**src/rtl/shift_in_reg.sv**
```systemverilog
// Serial shift-in register: debounced-by-sync buttons shift sw[0] in LSB first and commit a byte.
// Optional even-parity framing is enabled by defining SHIFT_IN_PARITY_EN.
module shift_in_reg #(
    parameter bit SEG_INV = 1'b1
) (
    input  logic       clk,
    input  logic       reset,
    input  logic       but_1,
    input  logic       but_2,
    input  logic [7:0] sw,
    output logic [7:0] led7,
    output logic [7:0] gled7,
    output logic [6:0] seg7_a,
    output logic [6:0] seg7_b,
    output logic [3:0] cnt,
    output logic       rdy,
    output logic       err
);

    localparam logic [1:0] IDLE  = 2'd0;
    localparam logic [1:0] SHIFT = 2'd1;
    localparam logic [1:0] DONE  = 2'd2;

    logic [1:0] state;
    logic [7:0] sreg;
    logic [7:0] gled;
    logic [7:0] sreg_shift;
    logic       b1_r, b1_rr, b2_r, b2_rr;
    logic       shift_push, abort_push;
    logic       unused_sw;

    assign unused_sw = ^sw[7:1];

    // Buttons idle high, so the synchronizer flops reset to 1 to avoid a spurious push.
    always_ff @(posedge clk or negedge reset) begin
        if (!reset) begin
            b1_r  <= 1'b1;
            b1_rr <= 1'b1;
            b2_r  <= 1'b1;
            b2_rr <= 1'b1;
        end else begin
            b1_r  <= but_1;
            b1_rr <= b1_r;
            b2_r  <= but_2;
            b2_rr <= b2_r;
        end
    end

    assign shift_push = b1_rr & ~b1_r;
    assign abort_push = b2_rr & ~b2_r;
    assign sreg_shift = {sw[0], sreg[7:1]};

`ifdef SHIFT_IN_PARITY_EN
    logic parity_bad;
    logic err_q;

    assign parity_bad = ^{sreg, sw[0]};

    always_ff @(posedge clk or negedge reset) begin
        if (!reset) begin
            err_q <= 1'b0;
        end else if (abort_push) begin
            err_q <= 1'b0;
        end else if (shift_push) begin
            if (state == DONE) begin
                err_q <= 1'b0;
            end else if (cnt == 4'd8 && parity_bad) begin
                err_q <= 1'b1;
            end
        end
    end

    assign err = err_q;
`else
    assign err = 1'b0;
`endif

    // Abort is checked first so a simultaneous shift is dropped.
    always_ff @(posedge clk or negedge reset) begin
        if (!reset) begin
            state <= IDLE;
            sreg  <= 8'h00;
            gled  <= 8'h00;
            cnt   <= 4'd0;
            rdy   <= 1'b0;
        end else if (abort_push) begin
            state <= IDLE;
            sreg  <= 8'h00;
            cnt   <= 4'd0;
            rdy   <= 1'b0;
        end else if (shift_push) begin
            if (state == DONE) begin
                sreg  <= {sw[0], 7'b0};
                cnt   <= 4'd1;
                rdy   <= 1'b0;
                state <= SHIFT;
            end
`ifdef SHIFT_IN_PARITY_EN
            else if (cnt == 4'd8) begin
                if (!parity_bad) begin
                    gled <= sreg;
                    rdy  <= 1'b1;
                end
                cnt   <= 4'd9;
                state <= DONE;
            end
`endif
            else begin
                sreg <= sreg_shift;
                cnt  <= cnt + 4'd1;
`ifdef SHIFT_IN_PARITY_EN
                state <= SHIFT;
`else
                if (cnt == 4'd7) begin
                    gled  <= sreg_shift;
                    rdy   <= 1'b1;
                    state <= DONE;
                end else begin
                    state <= SHIFT;
                end
`endif
            end
        end
    end

    // Font is stored active-high (bit order g..a) and flipped for common-anode displays.
    function automatic logic [6:0] hex_font(input logic [3:0] v);
        case (v)
            4'h0: hex_font = 7'b0111111;
            4'h1: hex_font = 7'b0000110;
            4'h2: hex_font = 7'b1011011;
            4'h3: hex_font = 7'b1001111;
            4'h4: hex_font = 7'b1100110;
            4'h5: hex_font = 7'b1101101;
            4'h6: hex_font = 7'b1111101;
            4'h7: hex_font = 7'b0000111;
            4'h8: hex_font = 7'b1111111;
            4'h9: hex_font = 7'b1101111;
            4'hA: hex_font = 7'b1110111;
            4'hB: hex_font = 7'b1111100;
            4'hC: hex_font = 7'b0111001;
            4'hD: hex_font = 7'b1011110;
            4'hE: hex_font = 7'b1111001;
            default: hex_font = 7'b1110001;
        endcase
    endfunction

    assign seg7_a = SEG_INV ? ~hex_font(gled[3:0]) : hex_font(gled[3:0]);
    assign seg7_b = SEG_INV ? ~hex_font(gled[7:4]) : hex_font(gled[7:4]);

    assign led7  = sreg;
    assign gled7 = gled;

endmodule

```
**config.mk**
```make
export PLATFORM = asap7
export DESIGN_NAME = shift_in_reg
export DESIGN_NICKNAME = d
export VERILOG_FILES = /design/src/rtl/shift_in_reg.sv
export SDC_FILE = /design/constraint.sdc
export NUM_CORES = 1
export LEC_CHECK = 0
export BUFFER_PORTS_ARGS = -buffer_cell BUFx2_ASAP7_75t_R
export CAP_MARGIN = 25
export CORE_MARGIN = 1
export CORE_UTILIZATION = 38
export CORNER = WC
export CTS_CLUSTER_DIAMETER = 8
export CTS_CLUSTER_SIZE = 10
export DETAILED_ROUTE_END_ITERATION = 10
export GPL_TIMING_DRIVEN = 1
export PLACE_DENSITY = 0.62
export REMOVE_ABC_BUFFERS = 1
export SLEW_MARGIN = 20
export SYNTH_ARGS = -nofsm -noshare
export SYNTH_HDL_FRONTEND = slang
export SYNTH_SLANG_ARGS = --single-unit
```
**constraint.sdc**
```tcl
# times in ps, capacitances in fF
create_clock -name clk -period 990 [get_ports clk]
set_input_delay 297 -clock clk [delete_from_list [all_inputs] [get_ports clk]]
set_output_delay 297 -clock clk [all_outputs]
set_load 2 [all_outputs]
```
**asap7_excerpts/config.mk**
```make
# Some lines of asap7/config.mk
# A value set with ?= is a default, which the design's own settings replace.
export DONT_USE_CELLS          = *x1p*_ASAP7* *xp*_ASAP7*
export DONT_USE_CELLS          += SDF* ICG*
export MIN_ROUTING_LAYER       ?= M2
export MIN_CLK_ROUTING_LAYER   ?= M4
export MAX_ROUTING_LAYER       ?= M7
```
**asap7_excerpts/tech.lef**
```lef
# Some lines of asap7/lef/asap7_tech_1x_201209.lef
LAYER M2
  TYPE ROUTING ;
  DIRECTION HORIZONTAL ;
  WIDTH 0.018 ;
  PITCH 0.045 0.036 ;
END M2
LAYER M3
  TYPE ROUTING ;
  DIRECTION VERTICAL ;
  PITCH 0.036 ;
  WIDTH 0.018 ;
END M3
LAYER M4
  TYPE ROUTING ;
  DIRECTION HORIZONTAL ;
  PITCH 0.048 ;
  WIDTH 0.024 ;
END M4
LAYER M5
  TYPE ROUTING ;
  DIRECTION VERTICAL ;
  PITCH 0.048 ;
  WIDTH 0.024 ;
END M5
LAYER M6
  TYPE ROUTING ;
  DIRECTION HORIZONTAL ;
  PITCH 0.064 ;
  WIDTH 0.032 ;
END M6
LAYER M7
  TYPE ROUTING ;
  DIRECTION VERTICAL ;
  PITCH 0.064 ;
  WIDTH 0.032 ;
  TYPE ROUTING ;
  DIRECTION VERTICAL ;
END M7
# Some lines of asap7/lef/asap7sc7p5t_28_R_1x_220121a.lef
SITE asap7sc7p5t
  CLASS CORE ;
  SIZE 0.054 BY 0.270 ;
END asap7sc7p5t
```
**asap7_excerpts/setRC.tcl**
```tcl
# Some lines of asap7/setRC.tcl
# kohm/um and fF/um, for estimates until the routed wires are extracted.
set_layer_rc -layer M2 -resistance 4.62311E-02 -capacitance 1.84542E-01
set_layer_rc -layer M3 -resistance 3.63251E-02 -capacitance 1.53955E-01
set_layer_rc -layer M4 -resistance 2.03083E-02 -capacitance 1.89434E-01
set_layer_rc -layer M5 -resistance 1.93005E-02 -capacitance 1.71593E-01
set_layer_rc -layer M6 -resistance 1.18619E-02 -capacitance 1.76146E-01
set_layer_rc -layer M7 -resistance 1.25311E-02 -capacitance 1.47030E-01
set_wire_rc -signal -resistance 3.23151E-02 -capacitance 1.73323E-01
set_wire_rc -clock -resistance 5.13971E-02 -capacitance 1.44549E-01
```
**asap7_excerpts/cells.lib**
```liberty
/* Parts of the Liberty data used for synthesis and timing (excerpt, values as in the source).
   Cells: for some kinds of gate, the type with the most instances after synthesis of run 1. It also
   covers part of the worst setup path after synthesis of run 1. Some of that path's arcs have their
   delay table, with only the index points near the path's slews and loads. Of an arc's conditions,
   only those that set its delay on the path are kept. Units and nominal conditions, the same in
   each file, are given once. Other cells, attributes and tables are omitted. */
/* asap7/lib/NLDM/asap7sc7p5t_AO_RVT_SS_nldm_211120.lib.gz */
library (asap7sc7p5t_AO_RVT_SS_nldm_211120) {
  delay_model : table_lookup;
  capacitive_load_unit (1,ff);
  leakage_power_unit : "1pW";
  time_unit : "1ps";
  voltage_unit : "1V";
  input_threshold_pct_fall : 50;
  input_threshold_pct_rise : 50;
  nom_temperature : 100;
  nom_voltage : 0.63;
  output_threshold_pct_fall : 50;
  output_threshold_pct_rise : 50;
  slew_lower_threshold_pct_fall : 10;
  slew_lower_threshold_pct_rise : 10;
  slew_upper_threshold_pct_fall : 90;
  slew_upper_threshold_pct_rise : 90;
  operating_conditions (PVT_0P63V_100C) {
    process : 1;
    temperature : 100;
    voltage : 0.63;
  }
  lu_table_template (delay_template_7x7_x1) {
    variable_1 : input_net_transition;
    variable_2 : total_output_net_capacitance;
  }
  cell (AO21x1_ASAP7_75t_R) {
    area : 0.08748;
    leakage_power () {
      value : 1595.57;
    }
    pin (Y) {
      direction : output;
      function : "(A1 * A2) + (B)";
      max_capacitance : 46.08;
      timing () {
        related_pin : "B";
        timing_sense : positive_unate;
        timing_type : combinational;
        when : "(!A1 * A2)";
        cell_fall (delay_template_7x7_x1) {
          index_1 ("10, 20");
          index_2 ("0.72, 1.44, 2.88");
          values ( \
            "32.5565, 37.1781, 45.1118", \
            "34.9007, 39.5338, 47.4676" \
          );
        }
      }
    }
    pin (A1) {
      direction : input;
      capacitance : 0.514506;
    }
    pin (A2) {
      direction : input;
      capacitance : 0.528252;
    }
    pin (B) {
      direction : input;
      capacitance : 0.529141;
    }
  }
}
/* asap7/lib/NLDM/asap7sc7p5t_INVBUF_RVT_SS_nldm_220122.lib.gz */
library (asap7sc7p5t_INVBUF_RVT_SS_nldm_211120) {
  lu_table_template (delay_template_7x7_x1) {
    variable_1 : input_net_transition;
    variable_2 : total_output_net_capacitance;
  }
  cell (BUFx2_ASAP7_75t_R) {
    area : 0.0729;
    leakage_power () {
      value : 1885.9;
    }
    pin (Y) {
      direction : output;
      function : "A";
      max_capacitance : 92.16;
      timing () {
        related_pin : "A";
        timing_sense : positive_unate;
        timing_type : combinational;
        cell_fall (delay_template_7x7_x1) {
          index_1 ("10, 20, 40, 80");
          index_2 ("5.76, 11.52");
          values ( \
            "41.8852, 56.3616", \
            "45.5072, 60.0092", \
            "52.5143, 66.8659", \
            "64.2226, 78.8034" \
          );
        }
      }
    }
    pin (A) {
      direction : input;
      capacitance : 0.5065;
    }
  }
  cell (INVx1_ASAP7_75t_R) {
    area : 0.04374;
    leakage_power () {
      value : 707.158;
    }
    pin (Y) {
      direction : output;
      function : "!A";
      max_capacitance : 46.08;
    }
    pin (A) {
      direction : input;
      capacitance : 0.578766;
    }
  }
}
/* asap7/lib/NLDM/asap7sc7p5t_OA_RVT_SS_nldm_211120.lib.gz */
library (asap7sc7p5t_OA_RVT_SS_nldm_211120) {
  lu_table_template (delay_template_7x7_x1) {
    variable_1 : input_net_transition;
    variable_2 : total_output_net_capacitance;
  }
  cell (OA21x2_ASAP7_75t_R) {
    area : 0.10206;
    pin (Y) {
      direction : output;
      function : "(A1 * B) + (A2 * B)";
      max_capacitance : 92.16;
      timing () {
        related_pin : "A2";
        timing_sense : positive_unate;
        timing_type : combinational;
        cell_fall (delay_template_7x7_x1) {
          index_1 ("10, 20, 40");
          index_2 ("1.44, 2.88");
          values ( \
            "37.5115, 42.8057", \
            "40.2472, 45.5464", \
            "46.4492, 51.7218" \
          );
        }
      }
    }
    pin (A1) {
      direction : input;
      capacitance : 0.513005;
    }
    pin (A2) {
      direction : input;
      capacitance : 0.542924;
    }
    pin (B) {
      direction : input;
      capacitance : 0.531608;
    }
  }
}
/* asap7/lib/NLDM/asap7sc7p5t_SEQ_RVT_SS_nldm_220123.lib */
library (asap7sc7p5t_SEQ_RVT_SS_nldm_220123) {
  lu_table_template (delay_template_7x7) {
    variable_1 : input_net_transition;
    variable_2 : total_output_net_capacitance;
  }
  cell (DFFASRHQNx1_ASAP7_75t_R) {
    area : 0.37908;
    leakage_power () {
      value : 4004.39;
    }
    pin (QN) {
      direction : output;
      function : "IQN";
      max_capacitance : 46.08;
      timing () {
        related_pin : "CLK";
        timing_sense : non_unate;
        timing_type : rising_edge;
        cell_fall (delay_template_7x7) {
          index_1 ("5, 10");
          index_2 ("0.72, 1.44");
          values ( \
            "80.3453, 89.6984", \
            "82.1774, 91.5516" \
          );
        }
      }
    }
    pin (CLK) {
      direction : input;
      capacitance : 0.433982;
    }
    pin (D) {
      direction : input;
      capacitance : 0.527811;
    }
    pin (RESETN) {
      direction : input;
      capacitance : 0.704025;
    }
    pin (SETN) {
      direction : input;
      capacitance : 1.02641;
    }
    ff (IQN,IQNN) {
      clear : "!SETN";
      clocked_on : "CLK";
      next_state : "!D";
      preset : "!RESETN";
    }
  }
}
/* asap7/lib/NLDM/asap7sc7p5t_SIMPLE_RVT_SS_nldm_211120.lib.gz */
library (asap7sc7p5t_SIMPLE_RVT_SS_nldm_211120) {
  lu_table_template (delay_template_7x7_x1) {
    variable_1 : input_net_transition;
    variable_2 : total_output_net_capacitance;
  }
  cell (AND2x2_ASAP7_75t_R) {
    area : 0.08748;
    pin (Y) {
      direction : output;
      function : "(A * B)";
      max_capacitance : 92.16;
      timing () {
        related_pin : "A";
        timing_sense : positive_unate;
        timing_type : combinational;
        cell_fall (delay_template_7x7_x1) {
          index_1 ("10, 20, 40, 80");
          index_2 ("1.44, 2.88");
          values ( \
            "31.3607, 36.1011", \
            "34.9035, 39.6551", \
            "42.3114, 47.0452", \
            "54.4402, 59.4088" \
          );
        }
      }
    }
    pin (A) {
      direction : input;
      capacitance : 0.447496;
    }
    pin (B) {
      direction : input;
      capacitance : 0.490388;
    }
  }
}
```
Use of the excerpt's cells after synthesis of run 1

Instances and area:

| cell type                     | count | area (um2) |
|---|---|---|
| DFFASRHQNx1                   | 27    | 10.235 |
| INVx1                         | 19    | 0.831 |
| AO21x1                        | 17    | 1.487 |
| BUFx2                         | 11    | 0.802 |
| OA21x2                        | 8     | 0.816 |
| AND2x2                        | 5     | 0.437 |
| types not in the excerpt (22) | 84    | 8.894 |
| all cells                     | 171   | 23.503 |

Cell delays on the worst setup path before layout of run 1

OpenSTA, ideal clock, no wires.

Kind: register to output
Launch clock arrival: 0.0 ps

Arcs:

| cell type   | pins      | transitions  | slew at the input (ps) | fanout | load (fF) | arc delay (ps) | output arrival (ps) |
|---|---|---|---|---|---|---|---|
| DFFASRHQNx1 | CLK -> QN | rise -> fall | 0.0                    | 1      | 0.51      | 75.7           | 75.7 |
| BUFx2       | A -> Y    | fall -> fall | 32.1                   | 8      | 5.93      | 50.2           | 125.9 |
| AND2x2      | A -> Y    | fall -> fall | 36.4                   | 3      | 1.60      | 41.5           | 167.4 |
| OA21x2      | A2 -> Y   | fall -> fall | 16.5                   | 1      | 0.54      | 36.0           | 203.4 |
| OA21x2      | A2 -> Y   | fall -> fall | 13.6                   | 1      | 0.53      | 35.2           | 238.6 |
| AO21x1      | B -> Y    | fall -> fall | 13.3                   | 1      | 2.00      | 41.1           | 279.6 |

Arrival: 279.6 ps
Data required time: 693.0 ps
Setup slack: 413.4 ps

==> metrics, run 1 <==
M3 Usage GRT 10.3%; Clk network pwr share 8.9%; iteration-0 DRC count of the detailed router 32; syn avg cell area 0.137 µm²; DRC viols 0; worst hold start led7[0]; Switching Fraction 42.2%; clk sink count 27; Net Sw Power 0.0491 mW; Yosys warnings 1; grt total ovfl 0; setup TNS 0 ps; Adder-Cell Fraction of Synth Area 1.12%; Antenna diodes 0; final hold slack 84.1 ps; M2 Use GR 12.5%; Max VDD drop 0.000914 V; Power Dens Cells 4170 nW/µm²; Hold Vio Cnt, Final 0; Compound-Gate Fraction of Synth Area 28.1%; XOR/XNOR share of the synthesized area 1.36%; CTS Buffer Depth 2; Worst Max-Slew Pin Slew 190 ps; via/cell ratio 6.11; post_cts resized 0; Worst Hold Depth 1; grt peak-use layer M2; CTS H-Tree Depth 1; RSZ-0062 raised after global routing no; Die Ht 9.86 µm; Synth cell types 28; layout net count 235; DRT antenna net count 0; largest family of logic cells by synthesized area compound AO/OA/AOI/OAI gates; number of global-route vias before repair 1529; Placer Congestion 0.550; sequential power share 32.0%; Worst EP required 693 ps; first-pass GRT wire length 697 µm; FF-to-FF Start b2_r; drt total wl 417 µm; hpwl dp 311 µm; combinational share of power 59.1%; initial core utilization 39.7%; crit path max fanout 8; CP Data Arrival Time 427 ps; post-synthesis simple-gate area fraction 13.3%; Relative slew margins 40.6%; IO buf count 39; Pleak 302 nW; fmax 1380 MHz; clk root buf BUFx2; CP Class flip-flop to primary output; flops & latches, synth 27; Mapped Cells 171; r2r endpoint led7[4]; status finished, final reports clean; Pre-Repair DR Iteration Count 3; Die Wd 9.86 µm; all-layer global routing usage 5.30%; sequential area share after synthesis 43.5%; final setup fails 0; share of layout cells above drive strength 1 32.4%; FF-to-FF path depth 3; Max Slew Vio Count 0; HP Class flip-flop to flip-flop; CP endpoint kind primary output; routing usage on M4 1.41%; largest net degree at the start of global routing 28; Area Growth Syn to Fin 18.7%; CP Launch Type flip-flop; Tcrit/Tclk final 73.1%; post-CTS setup buffer count 0; total CTS buffers 3; clk slew on worst S/H paths 67 ps; max-cap violations 0; Clock Latency Late Sink 74 ps; min Tclk post-route 724 ps; internal power 0.0669 mW; boundary pin count 48; worst hold path endpoint led7[0]; WL/cell 1.50 µm; area of the mapped netlist 23.5 µm²; die area 97.3 µm²; clk_skew 7.36 ps; Vias 1698; r2r setup slk 579 ps; CTS tree built; hold_buf cts 0; # rows 28; Core Footprint 59.2 µm²
## metrics by stage
| stage | cell area [µm²] | worst slack, ps | instances | util (%) | total power [mW] |
|---|---|---|---|---|---|
| after global routing | 27.9 | 250 | 278 | 47.1 | 0.122 |
| final | 27.9 | 266 | 278 | 47.1 | 0.116 |
| after global placement | 27.6 | 362 | 274 | 46.7 | 0.107 |
| after floorplan | 23.1 | 400 | 179 | - | 0.0860 |
| after detailed placement | 27.6 | 363 | 274 | 46.7 | 0.107 |
| after CTS | 27.9 | 266 | 278 | 47.1 | 0.117 |
## worst max path at each step
stage | start | end | slack, ps
2_1_floorplan | gled7[2] | seg7_a[0] | 400
3_3_place_gp | gled7[2] | seg7_a[0] | 362
3_5_place_dp | gled7[6] | seg7_b[0] | 363
4_1_cts | gled7[6] | seg7_b[0] | 266
5_1_grt | gled7[2] | seg7_a[0] | 250
6_report | gled7[6] | seg7_b[0] | 266
## logic make-up after synthesis
kind of cell / Yosys count
buf+inv: 46
compound gates: 58
flops: 27
fa+ha+maj: 2
other cells: 2
xor+xnor: 2
simple gates: 34
## routing by layer
metal / routed length [µm] / share of wire [%] / vias up
M3: 198 / 47 / 95
M6: 0 / 0 / 0
M2: 174 / 42 / 923
M4: 31 / 7.4 / 22
M1: - / - / 658
M5: 13 / 3.1 / 0
M7: 0 / 0 / -
## synthesized netlist by cell type
library cell	n	area (µm²)
OA21x2	8	0.816
BUFx2	11	0.802
BUFx4f	1	0.117
AND2x2	5	0.437
AOI22x1	2	0.292
AOI21x1	7	0.816
INVx2	9	0.525
DFFASRHQNx1	27	10.2
NAND2x1	2	0.175
XNOR2x2	2	0.321
AO32x1	5	0.583
AND4x1	10	1.02
AO21x1	17	1.49
BUFx3	5	0.437
TIELOx1	1	0.0437
AO21x2	1	0.102
TIEHIx1	1	0.0437
BUFx6f	1	0.146
MAJx2	2	0.262
AO22x2	2	0.292
INVx1	19	0.831
NOR2x1	6	0.525
AO22x1	4	0.525
AND3x1	6	0.525
OAI22x1	10	1.46
OR3x1	4	0.350
OAI21x1	2	0.233
OR4x1	1	0.102
## cell usage in the layout, fill, tap and decap left out
| cell type | n |
|---|---|
| AOI21x1 | 7 |
| OAI21x1 | 2 |
| MAJx2 | 2 |
| OA21x2 | 8 |
| TIEHIx1 | 27 |
| INVx1 | 19 |
| AO21x2 | 1 |
| OAI22x1 | 10 |
| AO22x2 | 2 |
| OR4x1 | 1 |
| TIELOx1 | 1 |
| INVx2 | 9 |
| AND3x1 | 6 |
| DFFASRHQNx1 | 27 |
| NOR2x1 | 6 |
| OR3x1 | 4 |
| AND2x2 | 5 |
| AO32x1 | 5 |
| BUFx2 | 43 |
| AO21x1 | 17 |
| AND4x1 | 10 |
| AO22x1 | 4 |
| AOI22x1 | 2 |
| XNOR2x2 | 2 |
| NAND2x1 | 2 |
## state kept, by name, summed over array words and instances (netlist names)
register and count:
led7 8, state 2, cnt 4, b1_rr 1, b2_r 1, b2_rr 1, gled7 8, b1_r 1
rdy 1
## worst max-delay path, stage by stage, from the launching register on
cell and delay [ps]:
DFFASRHQNx1 146, NOR2x1 58, OA21x2 45, OA21x2 36
AO21x1 32, BUFx2 34
## area by class of cell
cell class	instances	area (µm²)
multi-input combinational	96	10.3
tap	56	1.63
timing repair buffer	39	2.84
clock buffer	4	0.292
fill	348	31.3
inverter	28	1.36
sequential	27	10.2
tie	28	1.22
## power groups by stage
stage,Sequential (mW),Combinational (mW),Clock (mW)
after detailed placement,0.0378,0.0695,0
after CTS,0.0372,0.0696,0.0106
after global routing,0.0381,0.0728,0.0111
after floorplan,0.0361,0.0499,0
after global placement,0.0379,0.0693,0
final,0.0372,0.0688,0.0104
No activity file was read; power rests on OpenSTA's default activity.
==> run 2: changes to the inputs <==
--- a/config.mk
+++ b/config.mk
@@ -5,6 +5,7 @@
 export SDC_FILE = /design/constraint.sdc
 export NUM_CORES = 1
 export LEC_CHECK = 0
+export ABC_AREA = 1
 export BUFFER_PORTS_ARGS = -buffer_cell BUFx2_ASAP7_75t_R
 export CAP_MARGIN = 25
 export CORE_MARGIN = 1
@@ -14,7 +15,7 @@
 export CTS_CLUSTER_SIZE = 10
 export DETAILED_ROUTE_END_ITERATION = 10
 export GPL_TIMING_DRIVEN = 1
-export PLACE_DENSITY = 0.62
+export PLACE_DENSITY = 0.63
 export REMOVE_ABC_BUFFERS = 1
 export SLEW_MARGIN = 20
 export SYNTH_ARGS = -nofsm -noshare
==> constraint.sdc (replaced) <==
# times in ps, capacitances in fF
create_clock -name clk -period 622 [get_ports clk]
set_input_delay 186.6 -clock clk [delete_from_list [all_inputs] [get_ports clk]]
set_output_delay 186.6 -clock clk [all_outputs]
set_load 2 [all_outputs]
==> run 2 against run 1 <==
Net effect: clock skew is 1.3 ps higher; final area is 8.1% higher; critical path type unchanged; largest power group is now sequential cells; non-clock buffer count stayed put; sequential cell count stayed put; combinational power is 64% lower.
==> metrics, run 2 <==
worst hold start state[1]; via/cell ratio 5.62 (-8.0%); layout net count 253 (+7.7%); initial core utilization 40.0% (+0.34 points); Clk network pwr share 25.6% (+17 points); most common cell after layout, fill and taps aside BUFx2; first-pass GRT wire length 673 µm (-3.4%); HP Class flip-flop to flip-flop; most used flip-flop cell after synthesis DFFASRHQNx1; Net Sw Power 0.0315 mW (-36%); Worst EP required 435 ps (-258 ps); Clock Latency Late Sink 76 ps (about the same); final hold slack 81.5 ps (-2.53 ps); max-cap violations 0 (unchanged); Max Slew Vio Count 0 (unchanged); Synth cell types 27 (-3.6%); leading area contributor after synthesis DFFASRHQNx1; Multi-input gate area 11.9 µm² (+15%); Placer Congestion 0.542 (-1.5%); die area 104 µm² (+6.4%); Antenna diodes 0 (unchanged); Vias 1674 (-1.4%); FF-to-FF path depth 5 (+2); RSZ-0062 raised after global routing no; WL/cell 1.36 µm (-9.4%); clk_skew 8.65 ps (+1.29 ps); slowest CP cell DFFASRHQNx1; CTS tree built; Hold Vio Cnt, Final 0 (unchanged); worst hold path endpoint state[1]; iteration-0 DRC count of the detailed router 61 (+91%); hold_buf cts 0 (unchanged); crit path max fanout 8 (unchanged); Yosys top cell area share 40.3% (-3.2 points); Mapped Cells 181 (+5.8%); sequential power share 43.9% (+12 points); min Tclk post-route 593 ps; post-synthesis async set-or-reset flop share 100% (unchanged); boundary pin count 48 (unchanged); post-CTS setup buffer count 0 (unchanged); largest net degree at the start of global routing 28 (unchanged); Power Dens Cells 2690 nW/µm² (-35%); Core Footprint 63.4 µm² (+7.1%); final setup margin 29.1 ps (-237 ps); Die Wd 10.2 µm (+3.2%); CP Launch Type flip-flop; setup TNS 0 ps (unchanged); flops & latches, synth 27 (unchanged); CTS H-Tree Depth 1 (unchanged); Area contributors post-synth DFFASRHQNx1 40%, OAI21x1 12%, OAI22x1 5.7%; drt total wl 405 µm (-2.9%); area of the mapped netlist 25.4 µm² (+8.1%); number of global-route vias before repair 1573 (+2.9%); Die Ht 10.2 µm (+3.2%); IO buf count 39 (unchanged); # rows 29 (+3.6%); total CTS buffers 3 (unchanged); most common cell in the synthesized netlist DFFASRHQNx1; clk root buf BUFx2; Relative slew margins 41.7% (+1.1 points); CP endpoint kind primary output; combinational share of power 30.5% (-29 points); Worst Max-Slew Pin Slew 186 ps (-3.59 ps); share of layout cells above drive strength 1 31.7% (-0.77 points); most instantiated cells after synthesis 27 x DFFASRHQNx1, 26 x OAI21x1, 22 x INVx1; critical path's largest stage delay 139 ps (-6 ps); CTS Buffer Depth 2 (unchanged); most frequent cells in the layout 42 x BUFx2, 27 x DFFASRHQNx1, 27 x TIEHIx1; Area Growth Syn to Fin 18.8% (about the same); Max VDD drop 0.000821 V (-10%); post_cts resized 0 (unchanged); internal power 0.0493 mW (-26%); clk slew on worst S/H paths 69 ps (+2 ps); Pre-Repair DR Iteration Count 2 (-1); Final Instance Count excl. Fillers 298 (+7.2%); status finished, final reports clean; register area 10.2 µm² (unchanged); Design Power 0.0811 mW (-30%); final setup fails 0 (unchanged); hpwl dp 315 µm (+1.5%); clk sink count 27 (unchanged); r2r endpoint gled7[0]; r2r setup slk 285 ps (-295 ps); sequential area share after synthesis 40.3% (-3.2 points); pre-CTS setup slack 127 ps (-236 ps); CP Data Arrival Time 406 ps (-20 ps); Cell Chain, Critical Path INVx3 -> NOR2x1 -> OA21x2 -> AO21x1 -> BUFx2; DRT antenna net count 0 (unchanged); fmax 1690 MHz; CP Class flip-flop to primary output; Switching Fraction 38.8% (-3.3 points); all-layer global routing usage 4.99% (-0.31 points); syn avg cell area 0.140 µm² (+2.1%); Filler Cells Inserted 355 (+2.0%); Pleak 357 nW (+18%); FF-to-FF Start b1_r; Yosys warnings 1 (unchanged); Tcrit/Tclk final 95.3%; Placed Cells 294 (+7.3%); grt total ovfl 0 (unchanged); Worst Hold Depth 1 (unchanged); DRC viols 0 (unchanged)
run 2: changes by cell type after synthesis, sizes merged, moves of 7 or more:
cell | before | now
NOR2 | 6 | 14
OAI21 | 2 | 26
BUF | 18 | 10
NAND2 | 2 | 17
AND4 | 10 | 0
INV | 28 | 35
run 2: routing by layer:
metal | global-route usage [%] | vias up | wire, µm | part of all wire (%)
M6 | 0 | 0 | 0 | 0
M5 | 1.72 | 0 | 16 | 4.0
M3 | 9.85 | 73 | 198 | 49
M7 | 0 | - | 0 | 0
M2 | 11.1 | 910 | 155 | 38
M4 | 1.73 | 26 | 35 | 8.6
M1 | - | 665 | - | -
run 2: how the worst max path moves through the flow:
| stage | end | start | slack, ps | depth (start not counted) |
|---|---|---|---|---|
| floorplan | seg7_a[3] | gled7[0] | 162 | 5 |
| global placement | seg7_b[3] | gled7[4] | 128 | 6 |
| detailed placement | seg7_a[1] | gled7[1] | 127 | 5 |
| CTS | seg7_b[3] | gled7[4] | 28 | 6 |
| global route | seg7_b[3] | gled7[4] | 10 | 6 |
| finish | seg7_b[3] | gled7[5] | 29 | 5 |
run 2: cell type report:
class                           count  area share, %
Clock buffer                        4           1.40
Inverter                           35           6.19
Multi-Input combinational cell    107           39.4
Sequential cell                    27           33.9
Tap cell                           58           5.61
Tie cell                           28           4.06
Timing Repair Buffer               39           9.42
run 2: critical path: cells and delay by family, from the launching register on:
family | cells | cell delay (ps)
AOI/OAI and AO/OA | 2 | 75
buffers and inverters | 2 | 78
DFF | 1 | 139
and+or+nand+nor | 1 | 37
run 2: power groups by stage:
stage | sequential (mW) | combinational [mW] | clock, mW
finish | 0.0356 | 0.0248 | 0.0208
global route | 0.0359 | 0.0263 | 0.0222
CTS | 0.0356 | 0.0251 | 0.0212
detailed placement | 0.0365 | 0.0250 | 0
global placement | 0.0365 | 0.0250 | 0
floorplan | 0.0360 | 0.0185 | 0
run 2: stage by stage:
step / utilization (%) / cell area [µm²]
after floorplan: - / 25.2
after global placement: 46.9 / 29.7
after detailed placement: 46.9 / 29.7
after CTS: 47.6 / 30.2
after global routing: 47.6 / 30.2
final: 47.6 / 30.2
run 2: cell families after synthesis:
kind of cell	count (synthesis)	share of synthesized area (%)
buf+inv	45	12.6
flops	27	40.3
xor+xnor	1	0.631
simple gates	48	19.7
other cells	2	0.344
compound gates	58	26.4
